<file path="config.mk">
export PLATFORM = ihp-sg13g2
export DESIGN_NAME = aes_key_sync_loader_flat
export DESIGN_NICKNAME = d
export VERILOG_FILES = /design/src/rtl/aes_model_pack.sv /design/src/rtl/aes_key_sync_loader_if.sv /design/src/rtl/aes_cfg_assembler.sv /design/src/rtl/aes_key_sync_loader.sv /design/src/flat_wrapper.sv
export SDC_FILE = /design/constraint.sdc
export NUM_CORES = 1
export LEC_CHECK = 0
export BUFFER_PORTS_ARGS = -buffer_cell sg13g2_buf_2
export CORE_MARGIN = 20
export CORE_UTILIZATION = 25
export CTS_CLUSTER_DIAMETER = 30
export CTS_CLUSTER_SIZE = 7
export DETAILED_ROUTE_END_ITERATION = 12
export HOLD_SLACK_MARGIN = 0.03
export PLACE_DENSITY = 0.42
export SETUP_SLACK_MARGIN = 0.3
export SYNTH_ARGS = -nofsm -noshare
export SYNTH_HDL_FRONTEND = slang
export SYNTH_HIERARCHICAL = 1
export SYNTH_SLANG_ARGS = --single-unit
</file>
<file path="constraint.sdc">
create_clock -name clk -period 2.1 [get_ports clk]
set_clock_uncertainty 0.1 [all_clocks]
set_input_delay 0.42 -clock clk [delete_from_list [all_inputs] [get_ports clk]]
set_output_delay 0.42 -clock clk [all_outputs]
set_load 0.03 [all_outputs]
</file>
<file path="src/rtl/aes_model_pack.sv">
// Shared types and constants for the AES key/sync loader slice.
package aes_model_pack;

   localparam int unsigned CFG_WIDTH = 32;
   localparam int unsigned CFG_WORDS = 8;

   typedef logic [127:0] data_block;

   typedef enum logic {
      ASM_COLLECT,
      ASM_DRAIN
   } asm_state_t;

   typedef enum logic {
      OUT_EMPTY,
      OUT_HOLD
   } out_state_t;

endpackage

</file>
<file path="src/rtl/aes_key_sync_loader_if.sv">
// Bus interfaces: Avalon-ST style config stream and valid/ready key/sync output.
interface avalon_st_if;
   import aes_model_pack::*;

   logic [CFG_WIDTH-1:0] data;
   logic                 valid;
   logic                 rdy;
   logic                 sop;
   logic                 eop;
   logic [1:0]           empty;

   modport master (output data, valid, sop, eop, empty, input rdy);
   modport slave  (input data, valid, sop, eop, empty, output rdy);
endinterface

interface dvr_key_if;
   import aes_model_pack::*;

   data_block key;
   data_block sync;
   logic      valid;
   logic      rdy;

   modport master (output key, sync, valid, input rdy);
   modport slave  (input key, sync, valid, output rdy);
endinterface

</file>
<file path="src/rtl/aes_cfg_assembler.sv">
// Assembles config beats into a staged key/sync pair and flags malformed packets.
module aes_cfg_assembler
   import aes_model_pack::*;
#(
   parameter int unsigned CFG_WIDTH = 32,
   parameter int unsigned CFG_WORDS = 8
) (
   input  logic                 clk,
   input  logic                 rst,
   input  logic                 beat_vld,
   input  logic [CFG_WIDTH-1:0] beat_data,
   input  logic                 beat_sop,
   input  logic                 beat_eop,
   output data_block            stage_key,
   output data_block            stage_sync,
   output logic                 commit,
   output logic                 err
);

   localparam int unsigned KW    = CFG_WORDS / 2;
   localparam int unsigned CNT_W = $clog2(CFG_WORDS);

   asm_state_t       state, state_nxt;
   logic [CNT_W-1:0] word_cnt, cnt_nxt;
   logic [CNT_W-1:0] word_idx;
   logic             at_last;
   logic             collect_beat;
   logic             err_set;
   data_block        key_q, sync_q;

   // A sop beat always lands in word 0, whatever the count was.
   assign word_idx = beat_sop ? '0 : word_cnt;
   assign at_last  = (word_idx == CNT_W'(CFG_WORDS - 1));

   // State register and word counter.
   always_ff @(posedge clk or negedge rst) begin
      if (!rst) begin
         state    <= ASM_COLLECT;
         word_cnt <= '0;
      end else begin
         state    <= state_nxt;
         word_cnt <= cnt_nxt;
      end
   end

   // Next-state and next-count decode on each accepted beat.
   always_comb begin
      state_nxt = state;
      cnt_nxt   = word_cnt;
      if (beat_vld) begin
         unique case (state)
            ASM_COLLECT: begin
               if (beat_eop) begin
                  cnt_nxt = '0;
               end else if (at_last) begin
                  state_nxt = ASM_DRAIN;
                  cnt_nxt   = '0;
               end else begin
                  cnt_nxt = word_idx + 1'b1;
               end
            end
            ASM_DRAIN: begin
               if (beat_eop) begin
                  state_nxt = ASM_COLLECT;
                  cnt_nxt   = '0;
               end
            end
            default: begin
               state_nxt = ASM_COLLECT;
               cnt_nxt   = '0;
            end
         endcase
      end
   end

   // Output decode: commit on a well-formed last beat, error on any framing fault.
   always_comb begin
      collect_beat = beat_vld && (state == ASM_COLLECT);
      commit       = collect_beat && beat_eop && at_last;
      err_set      = collect_beat &&
                     ((beat_sop && (word_cnt != '0)) ||
                      (beat_eop && !at_last) ||
                      (!beat_eop && at_last));
   end

   // Error pulse register.
   always_ff @(posedge clk or negedge rst) begin
      if (!rst) err <= 1'b0;
      else      err <= err_set;
   end

   // Staging registers, MSB word first; only COLLECT beats are stored.
   always_ff @(posedge clk or negedge rst) begin
      if (!rst) begin
         key_q  <= '0;
         sync_q <= '0;
      end else if (collect_beat) begin
         for (int unsigned i = 0; i < KW; i++) begin
            if (word_idx == CNT_W'(i))
               key_q[(KW-i)*CFG_WIDTH-1 -: CFG_WIDTH] <= beat_data;
            if (word_idx == CNT_W'(KW + i))
               sync_q[(KW-i)*CFG_WIDTH-1 -: CFG_WIDTH] <= beat_data;
         end
      end
   end

   // The final sync word arrives with the commit beat, so it bypasses staging.
   assign stage_key  = key_q;
   assign stage_sync = commit ? {sync_q[127:CFG_WIDTH], beat_data} : sync_q;

endmodule

</file>
<file path="src/rtl/aes_key_sync_loader.sv">
// Loads key/sync pairs from config packets and offers them with auto-incrementing sync.
module aes_key_sync_loader
   import aes_model_pack::*;
#(
   parameter int unsigned CFG_WIDTH = 32,
   parameter int unsigned CFG_WORDS = 8
) (
   input  logic         clk,
   input  logic         rst,
   avalon_st_if.slave   cfg_in,
   dvr_key_if.master    key_and_sync,
   input  logic         key_clear,
   output logic         cfg_err,
   output logic         sync_wrap
);

   out_state_t   state, state_nxt;
   logic         out_valid;
   logic         hs;
   logic         cfg_beat;
   logic         commit;
   data_block    stage_key, stage_sync;
   data_block    key_q, sync_q;
   logic [128:0] sync_sum;
   logic         wrap_q;
   logic         cfg_empty_unused;

   // Every config beat is a full word, so empty carries no information.
   assign cfg_empty_unused = ^cfg_in.empty;

   // Ready follows reset directly: low while held in reset, high every cycle after.
   assign cfg_in.rdy = rst;
   assign cfg_beat   = cfg_in.valid & cfg_in.rdy;

   aes_cfg_assembler #(
      .CFG_WIDTH (CFG_WIDTH),
      .CFG_WORDS (CFG_WORDS)
   ) u_asm (
      .clk        (clk),
      .rst        (rst),
      .beat_vld   (cfg_beat),
      .beat_data  (cfg_in.data),
      .beat_sop   (cfg_in.sop),
      .beat_eop   (cfg_in.eop),
      .stage_key  (stage_key),
      .stage_sync (stage_sync),
      .commit     (commit),
      .err        (cfg_err)
   );

   assign hs       = out_valid & key_and_sync.rdy;
   assign sync_sum = {1'b0, sync_q} + 129'd1;

   // Output FSM state register.
   always_ff @(posedge clk or negedge rst) begin
      if (!rst) state <= OUT_EMPTY;
      else      state <= state_nxt;
   end

   // Output FSM next state: clear beats commit.
   always_comb begin
      state_nxt = state;
      if (key_clear)   state_nxt = OUT_EMPTY;
      else if (commit) state_nxt = OUT_HOLD;
   end

   // Output FSM decode: valid comes from state only, never from rdy.
   always_comb begin
      out_valid = (state == OUT_HOLD);
   end

   // Held pair: clear over commit over increment; a same-cycle handshake
   // consumes the old pair, so a fresh commit is presented unincremented.
   always_ff @(posedge clk or negedge rst) begin
      if (!rst) begin
         key_q  <= '0;
         sync_q <= '0;
         wrap_q <= 1'b0;
      end else begin
         wrap_q <= 1'b0;
         if (key_clear) begin
            key_q  <= '0;
            sync_q <= '0;
         end else if (commit) begin
            key_q  <= stage_key;
            sync_q <= stage_sync;
         end else if (hs) begin
            sync_q <= sync_sum[127:0];
            wrap_q <= sync_sum[128];
         end
      end
   end

   assign key_and_sync.key   = key_q;
   assign key_and_sync.sync  = sync_q;
   assign key_and_sync.valid = out_valid;
   assign sync_wrap          = wrap_q;

endmodule

</file>
<file path="src/flat_wrapper.sv">
// flat-port wrapper written by rule: the top's interface ports become plain ports
module aes_key_sync_loader_flat import aes_model_pack::*;
#(
   parameter int unsigned CFG_WIDTH = 32,
   parameter int unsigned CFG_WORDS = 8
)
  (clk, rst, key_clear, cfg_err, sync_wrap, cfg_in_data, cfg_in_valid, cfg_in_sop, cfg_in_eop, cfg_in_empty, cfg_in_rdy, key_and_sync_key, key_and_sync_sync, key_and_sync_valid, key_and_sync_rdy);
  avalon_st_if cfg_in_i ();
  dvr_key_if key_and_sync_i ();
  input  logic clk;
  input  logic rst;
  input  logic key_clear;
  output logic cfg_err;
  output logic sync_wrap;
  input wire logic [$bits(cfg_in_i.data)-1:0] cfg_in_data;
  input wire logic [$bits(cfg_in_i.valid)-1:0] cfg_in_valid;
  input wire logic [$bits(cfg_in_i.sop)-1:0] cfg_in_sop;
  input wire logic [$bits(cfg_in_i.eop)-1:0] cfg_in_eop;
  input wire logic [$bits(cfg_in_i.empty)-1:0] cfg_in_empty;
  output wire logic [$bits(cfg_in_i.rdy)-1:0] cfg_in_rdy;
  output wire logic [$bits(key_and_sync_i.key)-1:0] key_and_sync_key;
  output wire logic [$bits(key_and_sync_i.sync)-1:0] key_and_sync_sync;
  output wire logic [$bits(key_and_sync_i.valid)-1:0] key_and_sync_valid;
  input wire logic [$bits(key_and_sync_i.rdy)-1:0] key_and_sync_rdy;
  assign cfg_in_i.data = cfg_in_data;
  assign cfg_in_i.valid = cfg_in_valid;
  assign cfg_in_i.sop = cfg_in_sop;
  assign cfg_in_i.eop = cfg_in_eop;
  assign cfg_in_i.empty = cfg_in_empty;
  assign cfg_in_rdy = cfg_in_i.rdy;
  assign key_and_sync_key = key_and_sync_i.key;
  assign key_and_sync_sync = key_and_sync_i.sync;
  assign key_and_sync_valid = key_and_sync_i.valid;
  assign key_and_sync_i.rdy = key_and_sync_rdy;
  aes_key_sync_loader #(.CFG_WIDTH(CFG_WIDTH), .CFG_WORDS(CFG_WORDS)) u_core (.clk(clk), .rst(rst), .cfg_in(cfg_in_i), .key_and_sync(key_and_sync_i), .key_clear(key_clear), .cfg_err(cfg_err), .sync_wrap(sync_wrap));
endmodule
</file>
==> run_results.csv, run 1 <==
group,metric,value,unit
clocking,postCtsHoldBufs,0,
setup_path,crit_path_top_delay_cell,"sg13g2_mux2_1",
global_route,layer_with_the_highest_usage_after_global_routing,"Metal2",
clocking,h_tree_depth,5,
synth,syn_area_per_cell,19.0,um^2
synth,post-synth-top-count-cell,"sg13g2_dfrbpq_1",
timing,fanout_violations,1,
die,design.portCount,301,
timing,final_hold_vios,0,
global_route,groute.layer.metal4.usage,0.0432,%
route,detail_route.wirelength,142000,um
die,die_w,470,um
synth,synth_common_cells,"sg13g2_dfrbpq_1 (519), sg13g2_nand2_1 (351), sg13g2_mux2_1 (305)",
synth,postSynthCellCount,2436,
clocking,clk_latency,0.40,ns
timing,fmaxAchievable,551,MHz
clocking,path_clk_slew,0.02,ns
finish,synthToLayoutAreaGrowth,37.1,%
global_route,grt_pass1_wl,198000,um
route,vias_per_cell,6.20,
power,static-leakage-power,8020,nW
global_route,largest_net_degree_at_the_start_of_global_routing,17,
placement,detailed_place_hpwl,112000,um
die,placement_rows,113,
synth,yosys.cell_types.count,37,
synth,synth.top_cells.by_area,"sg13g2_dfrbpq_1 (55%), sg13g2_mux2_1 (12%), sg13g2_nand2_1 (5.5%)",
timing,setup_repair_after_global_routing_missed_its_margin,"true",
die,placeableCoreArea,0.183,mm^2
setup_path,rrSetupSlack,0.28,ns
setup_path,timing.critical_path.cells,"nand4_1, buf_2, nor3_2, buf_1, nand4_1, buf_4, buf_8, nor3_2, mux2_1, nor4_2",
min_path,whs_endpoint,"u_core/u_asm/state",
synth,synth.ff_latch_count,519,
route,drt_iter0_drc,941,
placement,port-buffer-count,298,
route,wl_metal4,1830,um
route,drc_errors,0,
die,starting_density_of_the_core,25.2,%
global_route,grt_pass1_vias,22400,
setup_path,crit_path_max_incr_delay,0.22,ns
setup_path,startpoint_type,"flop",
finish,final_nets,3261,
setup_path,timing.setup.critical_path_class,"flop to flop",
clocking,cts.sink_count,519,
route,wl_metal2,67000,um
finish,drive_gt1_share,27.7,%
clocking,cts_tree,"built",
setup_path,timing.rr.start,"u_core/key_and_sync.sync[43]",
die,nWellTaps,0,
timing,max-slew-margin-rel,86.0,%
setup_path,critical_path_arrival,1.97,ns
route,drt.antenna.violating_nets,0,
timing,final-max-slew-violation-count,0,
global_route,grt_usage,8.14,%
global_route,grt_antenna_before_repair,1,
synth,synth.cell_area,0.0462,mm^2
clocking,clock_tree.root_cell,"sg13g2_buf_16",
global_route,grt_overflow_total,0,
timing,layout_worst_path_cycle_share,86.4,%
synth,synth_seq_area_share,55.0,%
setup_path,critical_path.max_fanout,8,
timing,worst_pin_slew,0.352,ns
synth,synth_largest_type_area_fraction,55.0,%
outcome,failed_checks,"fanout limit",
synth,synthFlopType,"sg13g2_dfrbpq_1",
route,vias,20700,
power,powerDensity,608,mW/mm^2
route,length_of_routed_metal3_wiring,73100,um
clocking,cts_buffer_depth,4,
global_route,globalRoutemetal2Util,17.3,%
clocking,tritoncts.num_buffers,215,
synth,yosysTopAreaCell,"sg13g2_dfrbpq_1",
outcome,status,"finished, violations left",
setup_path,worst_r2r_endpoint,"u_core/key_and_sync.sync[90]",
min_path,hold_path.class,"primary input to flop",
global_route,grt_util_metal3,15.3,%
synth,ys_warn_count,5,
flow_run,drv_cap,0,
timing,final.setup.tns,0,ns
route,post_drt_wl_per_cell,42.4,um
setup_path,worstRegToRegCells,10,
route,drt-pass1-iter-count,5,
timing,min_period,1.82,ns
synth,synth.net_count,2477,
timing,report.final.setup_viol,0,
setup_path,cp_data_required_time,2.26,ns
setup_path,critPathCaptureType,"flop",
timing,fin_worst_hold_slack,0.112,ns
finish,antenna_cells,0,
min_path,timing.hold.worst.start,"cfg_in_eop",
placement,place.gp.congestion,0.535,
min_path,worst_hold_path_stage_count,2,
die,design.die.area,0.221,mm^2
power,worst_ir_drop_vdd,14.2,mV
die,die-height,470,um
-- metal layers --
metal / vias to the layer above / part of all wire (%)
Metal4: 2 / 1.3
Metal2: 9855 / 47
Metal1: 10500 / -
Metal3: 332 / 52
Metal5: - / 0.00070
-- cell usage in the layout, fill, tap and decap left out, types with 27 or more instances in the layout --
cell,netlist,routed
sg13g2_inv_1,44,78
sg13g2_nor2_1,73,68
sg13g2_nor3_1,53,34
sg13g2_a21oi_1,224,221
sg13g2_nand4_1,72,72
sg13g2_xnor2_1,77,77
sg13g2_dfrbpq_2,0,28
sg13g2_nor4_2,15,60
sg13g2_o21ai_1,68,68
sg13g2_nand2_1,351,349
sg13g2_buf_8,21,62
sg13g2_buf_1,244,406
sg13g2_inv_2,0,35
sg13g2_buf_16,7,225
sg13g2_dfrbpq_1,519,491
sg13g2_buf_4,26,48
sg13g2_mux2_1,305,305
sg13g2_nor3_2,8,27
sg13g2_buf_2,26,406
sg13g2_nand3_1,82,82
-- area by class of cell --
cell class	count	area, um^2
clock buffer	256	10900
inverter	44	243
timing repair buffer	891	8120
fill	11600	120000
clock inverter	84	599
sequential	519	25500
multi-input combinational	1549	18000
-- critical path, delay by kind of cell (launching register included) --
family	cells	cell delay, ns
and+or+nand+nor	5	0.66
buffers and inverters	4	0.49
muxes	1	0.22
DFF	1	0.21
-- worst max-delay path by stage --
stage / startpoint / to / slack, ns / cells after the start
final: u_core/key_and_sync.sync[43] / u_core/key_and_sync.sync[90] / 0.28 / 10
after CTS: u_core/key_and_sync.sync[6] / u_core/key_and_sync.sync[104] / 0.27 / 10
after global placement: rst / u_core/key_and_sync.sync[98] / 0.002 / 12
after floorplan: cfg_in_valid / u_core/key_and_sync.sync[98] / 0.28 / 12
after global routing: u_core/key_and_sync.sync[2] / u_core/key_and_sync.sync[90] / 0.19 / 10
after detailed placement: rst / u_core/key_and_sync.key[73] / -0.03 / 12
-- sequential cells by signal, summed over array words and instances, names as in the netlist, 3 cells and up --
register	count
u_core/key_and_sync.key	128
u_core/u_asm/word_cnt	3
u_core/u_asm/sync_q	128
u_core/key_and_sync.sync	128
u_core/u_asm/stage_key	128
-- logic make-up (layout without fill, tap and decap cells) --
logic type             Yosys count  count (layout)  synth area share (%)
flip-flops                     519             519                  55.0
multiplexers                   305             305                  12.0
XOR/XNOR                        81              81                  2.54
AND/OR/NAND/NOR                848             848                  16.7
buffers and inverters          368            1275                  7.44
AO/OA/AOI/OAI                  315             315                  6.32
-- power by group --
group | switching (mW) | internal [mW] | total, mW
clock network | 5.39 | 16.7 | 22.1
registers | 0.425 | 14.8 | 15.3
logic | 0.555 | 0.620 | 1.18
-- through the flow --
stage,setup WS [ns],cells,util [%],power (mW),instance area (um^2)
floorplan,0.280,2436,-,16.0,46300
global placement,0.00219,2939,27.4,16.5,50300
detailed placement,-0.0323,2939,27.4,16.5,50300
CTS,0.270,3310,34.0,38.7,62400
global route,0.192,3343,34.5,39.4,63300
finish,0.285,3343,34.5,38.5,63300
-- repair_timing --
item,4_1_cts,5_1_grt
cloned,0,0
endpoints found under the setup margin,92,173
setup buffers,31,33
resized for setup,53,104
pin swaps,31,90
Power figures use the tool's default switching activity.
==> inputs of run 2 (changes only) <==
--- a/config.mk
+++ b/config.mk
@@ -7,12 +7,12 @@
 export LEC_CHECK = 0
 export BUFFER_PORTS_ARGS = -buffer_cell sg13g2_buf_2
 export CORE_MARGIN = 20
-export CORE_UTILIZATION = 25
+export CORE_UTILIZATION = 30
 export CTS_CLUSTER_DIAMETER = 30
 export CTS_CLUSTER_SIZE = 7
 export DETAILED_ROUTE_END_ITERATION = 12
 export HOLD_SLACK_MARGIN = 0.03
-export PLACE_DENSITY = 0.42
+export PLACE_DENSITY = 0.48
 export SETUP_SLACK_MARGIN = 0.3
 export SYNTH_ARGS = -nofsm -noshare
 export SYNTH_HDL_FRONTEND = slang
==> run 2 against run 1 <==
- the flow still finishes with violations (fanout limit)
- non-clock buffer count up 2
- sequential share of layout area is 0.30 points higher
- fmax fell by 6.1%
- clock-buffer cell count decreased by 33
- final area is 0.81% lower
- worst setup slack worse by 0.12 ns
- core utilization is 6.6 points higher
- routed wire length is 5.0% lower
- critical path type unchanged
- largest power group unchanged
==> run_results.csv, run 2 (synthesis gave the netlist of run 1 again) <==
group,metric,value,unit
power,power.share.switching,16.6,%
finish,final_common_cell,"sg13g2_dfrbpq_1",
setup_path,critical_path.max_fanout,5,
clocking,cts.sink_count,519,
finish,antenna_cells,0,
power,internal-power,30.6,mW
timing,max-slew-margin-rel,87.0,%
global_route,grt_pass1_vias,22200,
global_route,globalRoutemetal2Util,20.1,%
power,powerDensity,584,mW/mm^2
route,detail_route.wirelength,135000,um
setup_path,critPathCaptureType,"flop",
global_route,grt_usage,9.11,%
global_route,grt_util_metal3,16.5,%
clocking,h_tree_depth,5,
clocking,cts_buffer_depth,4,
route,drt.antenna.violating_nets,0,
clocking,path_clk_slew,0.02,ns
timing,layout_worst_path_cycle_share,92.1,%
route,drc_errors,0,
placement,detailed_place_hpwl,106000,um
die,nWellTaps,0,
finish,commonest_cells_after_routing_fill_and_taps_aside,"sg13g2_dfrbpq_1 (502), sg13g2_buf_1 (404), sg13g2_buf_2 (399)",
power,fraction_of_power_consumed_by_the_clock_network,55.2,%
die,placement_rows,103,
timing,report.final.setup_viol,0,
timing,timing.final.ws_setup,0.166,ns
global_route,grt_antenna_before_repair,0,
route,post_drt_wl_per_cell,40.5,um
route,drt_iter0_drc,1265,
placement,place.gp.congestion,0.572,
timing,final_hold_vios,0,
clocking,tritoncts.num_buffers,208,
flow_run,drv_cap,0,
timing,fanout_violations,1,
finish,drive_gt1_share,27.4,%
timing,fmaxAchievable,517,MHz
setup_path,critical_path_arrival,2.11,ns
placement,port-buffer-count,298,
clocking,cts_tree,"built",
finish,final_core_util,41.1,%
global_route,layer_with_the_highest_usage_after_global_routing,"Metal2",
power,static-leakage-power,6140,nW
die,design.portCount,301,
timing,worst_pin_slew,0.325,ns
route,vias_per_cell,6.29,
power,share_comb_of_total_power,3.2,%
outcome,status,"finished, violations left",
clocking,clk_latency,0.40,ns
finish,synthToLayoutAreaGrowth,36.0,%
die,die-height,432,um
min_path,hold_path.class,"primary input to flop",
die,placeableCoreArea,0.153,mm^2
setup_path,timing.setup.critical_path_class,"flop to flop",
global_route,grt_pass1_wl,190000,um
global_route,grt_overflow_total,0,
route,drt-pass1-iter-count,5,
setup_path,startpoint_type,"flop",
timing,final-max-slew-violation-count,0,
die,starting_density_of_the_core,30.3,%
die,design.die.area,0.187,mm^2
clocking,clock_tree.root_cell,"sg13g2_buf_16",
die,die_w,432,um
route,vias,20900,
finish,final_nets,3256,
timing,final.setup.tns,0,ns
placement,pre_cts_slack,-0.0949,ns
global_route,largest_net_degree_at_the_start_of_global_routing,17,
power,share_seq_of_total_power,41.6,%
timing,setup_repair_after_global_routing_missed_its_margin,"true",
power,p_sw,6.10,mW
outcome,failed_checks,"fanout limit",
timing,min_period,1.93,ns
setup_path,cp_data_required_time,2.28,ns
power,worst_ir_drop_vdd,8.82,mV
global_route,groute.layer.metal4.usage,0.0511,%
run 2: per-layer routing:
metal / part of all wire, % / wire length (um)
Metal5: 0.072 / 97
Metal4: 2.0 / 2740
Metal3: 50 / 67700
Metal2: 48 / 64300
run 2: stage by stage:
step / hold WS [ns] / std cells / cell area, um^2 / power (mW)
6_report: 0.113 / 3329 / 62800 / 36.7
5_1_grt: 0.0378 / 3329 / 62800 / 37.5
4_1_cts: 0.0470 / 3272 / 61500 / 36.8
3_5_place_dp: 0.197 / 2916 / 50100 / 16.5
3_3_place_gp: 0.194 / 2916 / 50100 / 16.5
2_1_floorplan: 0.179 / 2436 / 46300 / 16.0
run 2: power by group through the flow:
| stage | clock network (mW) | logic [mW] | registers [mW] |
|---|---|---|---|
| after global placement | 0 | 1.15 | 15.3 |
| after CTS | 20.3 | 1.18 | 15.3 |
| after global routing | 20.9 | 1.29 | 15.3 |
| after detailed placement | 0 | 1.18 | 15.3 |
| after floorplan | 0 | 0.802 | 15.2 |
| final | 20.3 | 1.17 | 15.3 |
run 2: worst paths after layout:
path	to	cells after the start	from	slack [ns]
max	u_core/key_and_sync.sync[58]	13	u_core/key_and_sync.sync[6]	0.17
min	u_core/u_asm/state	2	cfg_in_eop	0.11
max reg2reg	u_core/key_and_sync.sync[58]	13	u_core/key_and_sync.sync[6]	0.17
min reg2reg	u_core/key_and_sync.key[23]	2	u_core/u_asm/stage_key[23]	0.20
max in group asynchronous	u_core/key_and_sync.sync[8]	6	rst	0.55
min in group asynchronous	u_core/u_asm/sync_q[27]	3	rst	0.45
run 2: final cells by class:
class	instances	area, um^2
clock buffers	223	9830
clock inverters	101	680
fillers	9073	89900
inverters	44	241
multi-input cells	1549	18200
flip-flops and latches	519	25500
repair buffers	893	8420
run 2: what timing repair did:
item / in CTS / in global routing
endpoints found under the hold margin: 0 / 0
pin swaps: 38 / 87
hold buffers: 0 / 0
gates resized for setup: 74 / 129
setup endpoints to repair: 101 / 129
setup buffers: 32 / 57
run 2: critical path, stage by stage (launching register included):
cell	delay, ns
sg13g2_dfrbpq_2	0.18
sg13g2_nand4_1	0.17
sg13g2_buf_4	0.15
sg13g2_nor4_2	0.13
sg13g2_buf_8	0.13
sg13g2_nand4_1	0.16
sg13g2_buf_8	0.14
sg13g2_buf_2	0.08
sg13g2_buf_8	0.07
sg13g2_nor3_2	0.14
sg13g2_buf_1	0.11
sg13g2_buf_2	0.09
sg13g2_nand3b_1	0.07
sg13g2_nand3_1	0.08
==> inputs of run 3 (changes only) <==
--- a/config.mk
+++ b/config.mk
@@ -5,6 +5,7 @@
 export SDC_FILE = /design/constraint.sdc
 export NUM_CORES = 1
 export LEC_CHECK = 0
+export ABC_AREA = 1
 export BUFFER_PORTS_ARGS = -buffer_cell sg13g2_buf_2
 export CORE_MARGIN = 20
 export CORE_UTILIZATION = 30
==> constraint.sdc (replaced) <==
create_clock -name clk -period 2.5 [get_ports clk]
set_clock_uncertainty 0.1 [all_clocks]
set_input_delay 0.5 -clock clk [delete_from_list [all_inputs] [get_ports clk]]
set_output_delay 0.5 -clock clk [all_outputs]
set_load 0.03 [all_outputs]
==> run 3 against run 2 <==
- the run still ends with fanout limit unresolved
- power down 14%
- core utilization is 0.14 points lower
- routed wire length grew 1.6%
- critical endpoint is now u_core/key_and_sync.sync[46]
- highest routed layer unchanged
==> run_results.csv, run 3 <==
group,metric,value,unit
outcome,status,"finished, violations left",
outcome,failed_checks,"fanout limit",
finish,final_core_util,41.0,%
setup_path,critPathCaptureType,"flop",
finish,synthToLayoutAreaGrowth,35.4,%
timing,final_hold_vios,0,
timing,setup_repair_after_global_routing_missed_its_margin,"true",
finish,antenna_cells,0,
finish,final_common_cell,"sg13g2_o21ai_1",
clocking,h_tree_depth,5,
die,nWellTaps,0,
synth,synth-compound-area-share,14.7,%
power,static-leakage-power,6200,nW
route,drt_iter0_drc,1275,
die,design.portCount,301,
setup_path,cp_data_required_time,2.67,ns
route,vias,23800,
flow_run,drv_cap,0,
synth,yosys.cell_types.count,31,
route,drt-pass1-iter-count,4,
synth,synth.ff_latch_count,519,
clocking,tritoncts.num_buffers,213,
die,die-height,437,um
synth,synth_largest_type_area_fraction,53.9,%
power,worst_ir_drop_vdd,21.8,mV
synth,synthMuxAreaShare,0,%
global_route,grt_antenna_before_repair,0,
global_route,grt_pass1_wl,193000,um
timing,fanout_violations,1,
setup_path,timing.setup.critical_path_class,"flop to flop",
finish,final_nets,4003,
synth,yosysTopAreaCell,"sg13g2_dfrbpq_1",
finish,multiInputGateArea,0.0177,mm^2
clocking,clock_tree.root_cell,"sg13g2_buf_16",
clocking,cts_tree,"built",
synth,postSynthCellCount,3119,
clocking,cts_buffer_depth,4,
synth,synth.top_cells.by_area,"sg13g2_dfrbpq_1 (54%), sg13g2_o21ai_1 (12%), sg13g2_nand2_1 (8.6%)",
global_route,grt_usage,9.11,%
synth,post-synth-top-count-cell,"sg13g2_o21ai_1",
route,vias_per_cell,5.84,
synth,synth_simple_gate_area_share,20.4,%
placement,dpl-instance-area,0.0517,mm^2
power,powerDensity,491,mW/mm^2
synth,synth_seq_area_share,53.9,%
power,fin_total_pwr,31.4,mW
placement,port-buffer-count,298,
finish,sequential_cell_area,0.0255,mm^2
clocking,path_clk_slew,0.02,ns
timing,worst_pin_slew,0.576,ns
synth,syn_area_per_cell,15.1,um^2
die,placeableCoreArea,0.156,mm^2
synth,synth.net_count,3160,
timing,final-max-slew-violation-count,0,
timing,layout_worst_path_cycle_share,97.7,%
min_path,hold_path.class,"flop to flop",
finish,drive_gt1_share,22.8,%
finish,fillCellCount,9700,
placement,detailed_place_hpwl,105000,um
synth,synth.cell_area,0.0472,mm^2
timing,min_period,2.44,ns
placement,post-place-cells,3661,
finish,commonest_cells_after_routing_fill_and_taps_aside,"sg13g2_o21ai_1 (612), sg13g2_nand2_1 (527), sg13g2_buf_1 (505)",
timing,max-slew-margin-rel,77.0,%
route,drt.antenna.violating_nets,0,
finish,postLayoutCellArea,0.0639,mm^2
synth,yosys.area_share.xor_xnor,1.45,%
synth,synth_comb_area_leader,"simple AND/OR/NAND/NOR gates",
synth,synth_common_cells,"sg13g2_o21ai_1 (612), sg13g2_nand2_1 (557), sg13g2_dfrbpq_1 (519)",
global_route,largest_net_degree_at_the_start_of_global_routing,17,
setup_path,startpoint_type,"flop",
timing,report.final.setup_viol,0,
route,drc_errors,0,
clocking,clk_latency,0.42,ns
route,post_drt_wl_per_cell,33.6,um
die,starting_density_of_the_core,30.3,%
timing,fmaxAchievable,410,MHz
clocking,postCtsHoldBufs,0,
global_route,grt_overflow_total,0,
placement,place.gp.congestion,0.519,
global_route,grt_pass1_vias,24300,
synth,ys_warn_count,5,
clocking,cts.sink_count,519,
synth,synthFlopType,"sg13g2_dfrbpq_1",
setup_path,critical_path.max_fanout,4,
die,placement_rows,104,
setup_path,critical_path_arrival,2.61,ns
finish,finish.cell_count_without_fillers,4078,
die,design.die.area,0.191,mm^2
route,detail_route.wirelength,137000,um
die,die_w,437,um
==> run 3: path summary, 6_finish.rpt <==
kind	start	to	slack [ns]	depth (start not counted)
setup / recovery	u_core/key_and_sync.sync[1]	u_core/key_and_sync.sync[46]	0.06	24
hold / removal	u_core/u_asm/stage_key[67]	u_core/u_asm/stage_key[67]	0.18	2
setup reg to reg	u_core/key_and_sync.sync[1]	u_core/key_and_sync.sync[46]	0.06	24
hold reg to reg	u_core/u_asm/stage_key[67]	u_core/u_asm/stage_key[67]	0.18	2
max in group asynchronous	rst	u_core/key_and_sync.sync[96]	0.51	7
min in group asynchronous	rst	u_core/key_and_sync.key[43]	0.40	2
==> run 3: final cells by class <==
type	count	area share, %
Sequential cell	519	39.8
Clock inverter	95	0.942
Inverter	355	3.08
Clock buffer	236	16.2
Multi-Input combinational cell	1946	27.7
Timing Repair Buffer	927	12.2
==> run 3: kinds of logic (layout without fill, tap and decap cells) <==
logic type      Yosys count  count (layout)
buf+inv                 654            1613
compound gates          749             749
simple gates           1150            1150
flops                   519             519
xor+xnor                 47              47
==> run 3: where the power goes <==
part	total [mW]	switching, mW	internal, mW
Combinational	1.14	0.784	0.354
Clock	17.7	4.38	13.3
Sequential	12.5	0.263	12.3
==> run 3: critical path: stages (launching register included) <==
cell and delay, ns:
sg13g2_dfrbpq_2 0.18, sg13g2_nand2_2 0.07, sg13g2_nor2b_2 0.06, sg13g2_nand3_1 0.10
sg13g2_buf_4 0.10, sg13g2_nor2_2 0.10, sg13g2_nand2b_2 0.08, sg13g2_buf_1 0.08
sg13g2_buf_2 0.08, sg13g2_nor2_2 0.08, sg13g2_nand3_1 0.13, sg13g2_buf_1 0.10
sg13g2_buf_1 0.06, sg13g2_buf_1 0.06, sg13g2_buf_1 0.06, sg13g2_buf_1 0.07
sg13g2_buf_2 0.08, sg13g2_buf_2 0.07, sg13g2_buf_2 0.07, sg13g2_buf_1 0.06
sg13g2_buf_2 0.08, sg13g2_nor4_2 0.15, sg13g2_xnor2_1 0.12, sg13g2_a21o_1 0.11
sg13g2_o21ai_1 0.05
==> run 3: timing repair <==
item	in CTS	in global routing
setup buffers	50	36
resized for setup	43	107
pin swaps	23	43
endpoints found under the setup margin	41	160
==> run 3: routing by layer <==
| metal | GRT usage [%] | part of all wire [%] | vias to the layer above | wire length [um] |
|---|---|---|---|---|
| Metal4 | 0.105 | 2.8 | 2 | 3770 |
| Metal1 | - | - | 12300 | - |
| Metal5 | 0 | 0.0088 | - | 12 |
| Metal2 | 21.5 | 51 | 11100 | 69800 |
| Metal3 | 15.4 | 46 | 484 | 63400 |
==> run 3: through the flow <==
step	hold WS [ns]	TNS, ns	setup WS (ns)
2_1_floorplan	0.165	0	0.137
3_3_place_gp	0.177	-0.00871	-0.00465
3_5_place_dp	0.180	-0.275	-0.0529
4_1_cts	0.0890	0	0.104
5_1_grt	0.121	-0.888	-0.0872
6_report	0.184	0	0.0581
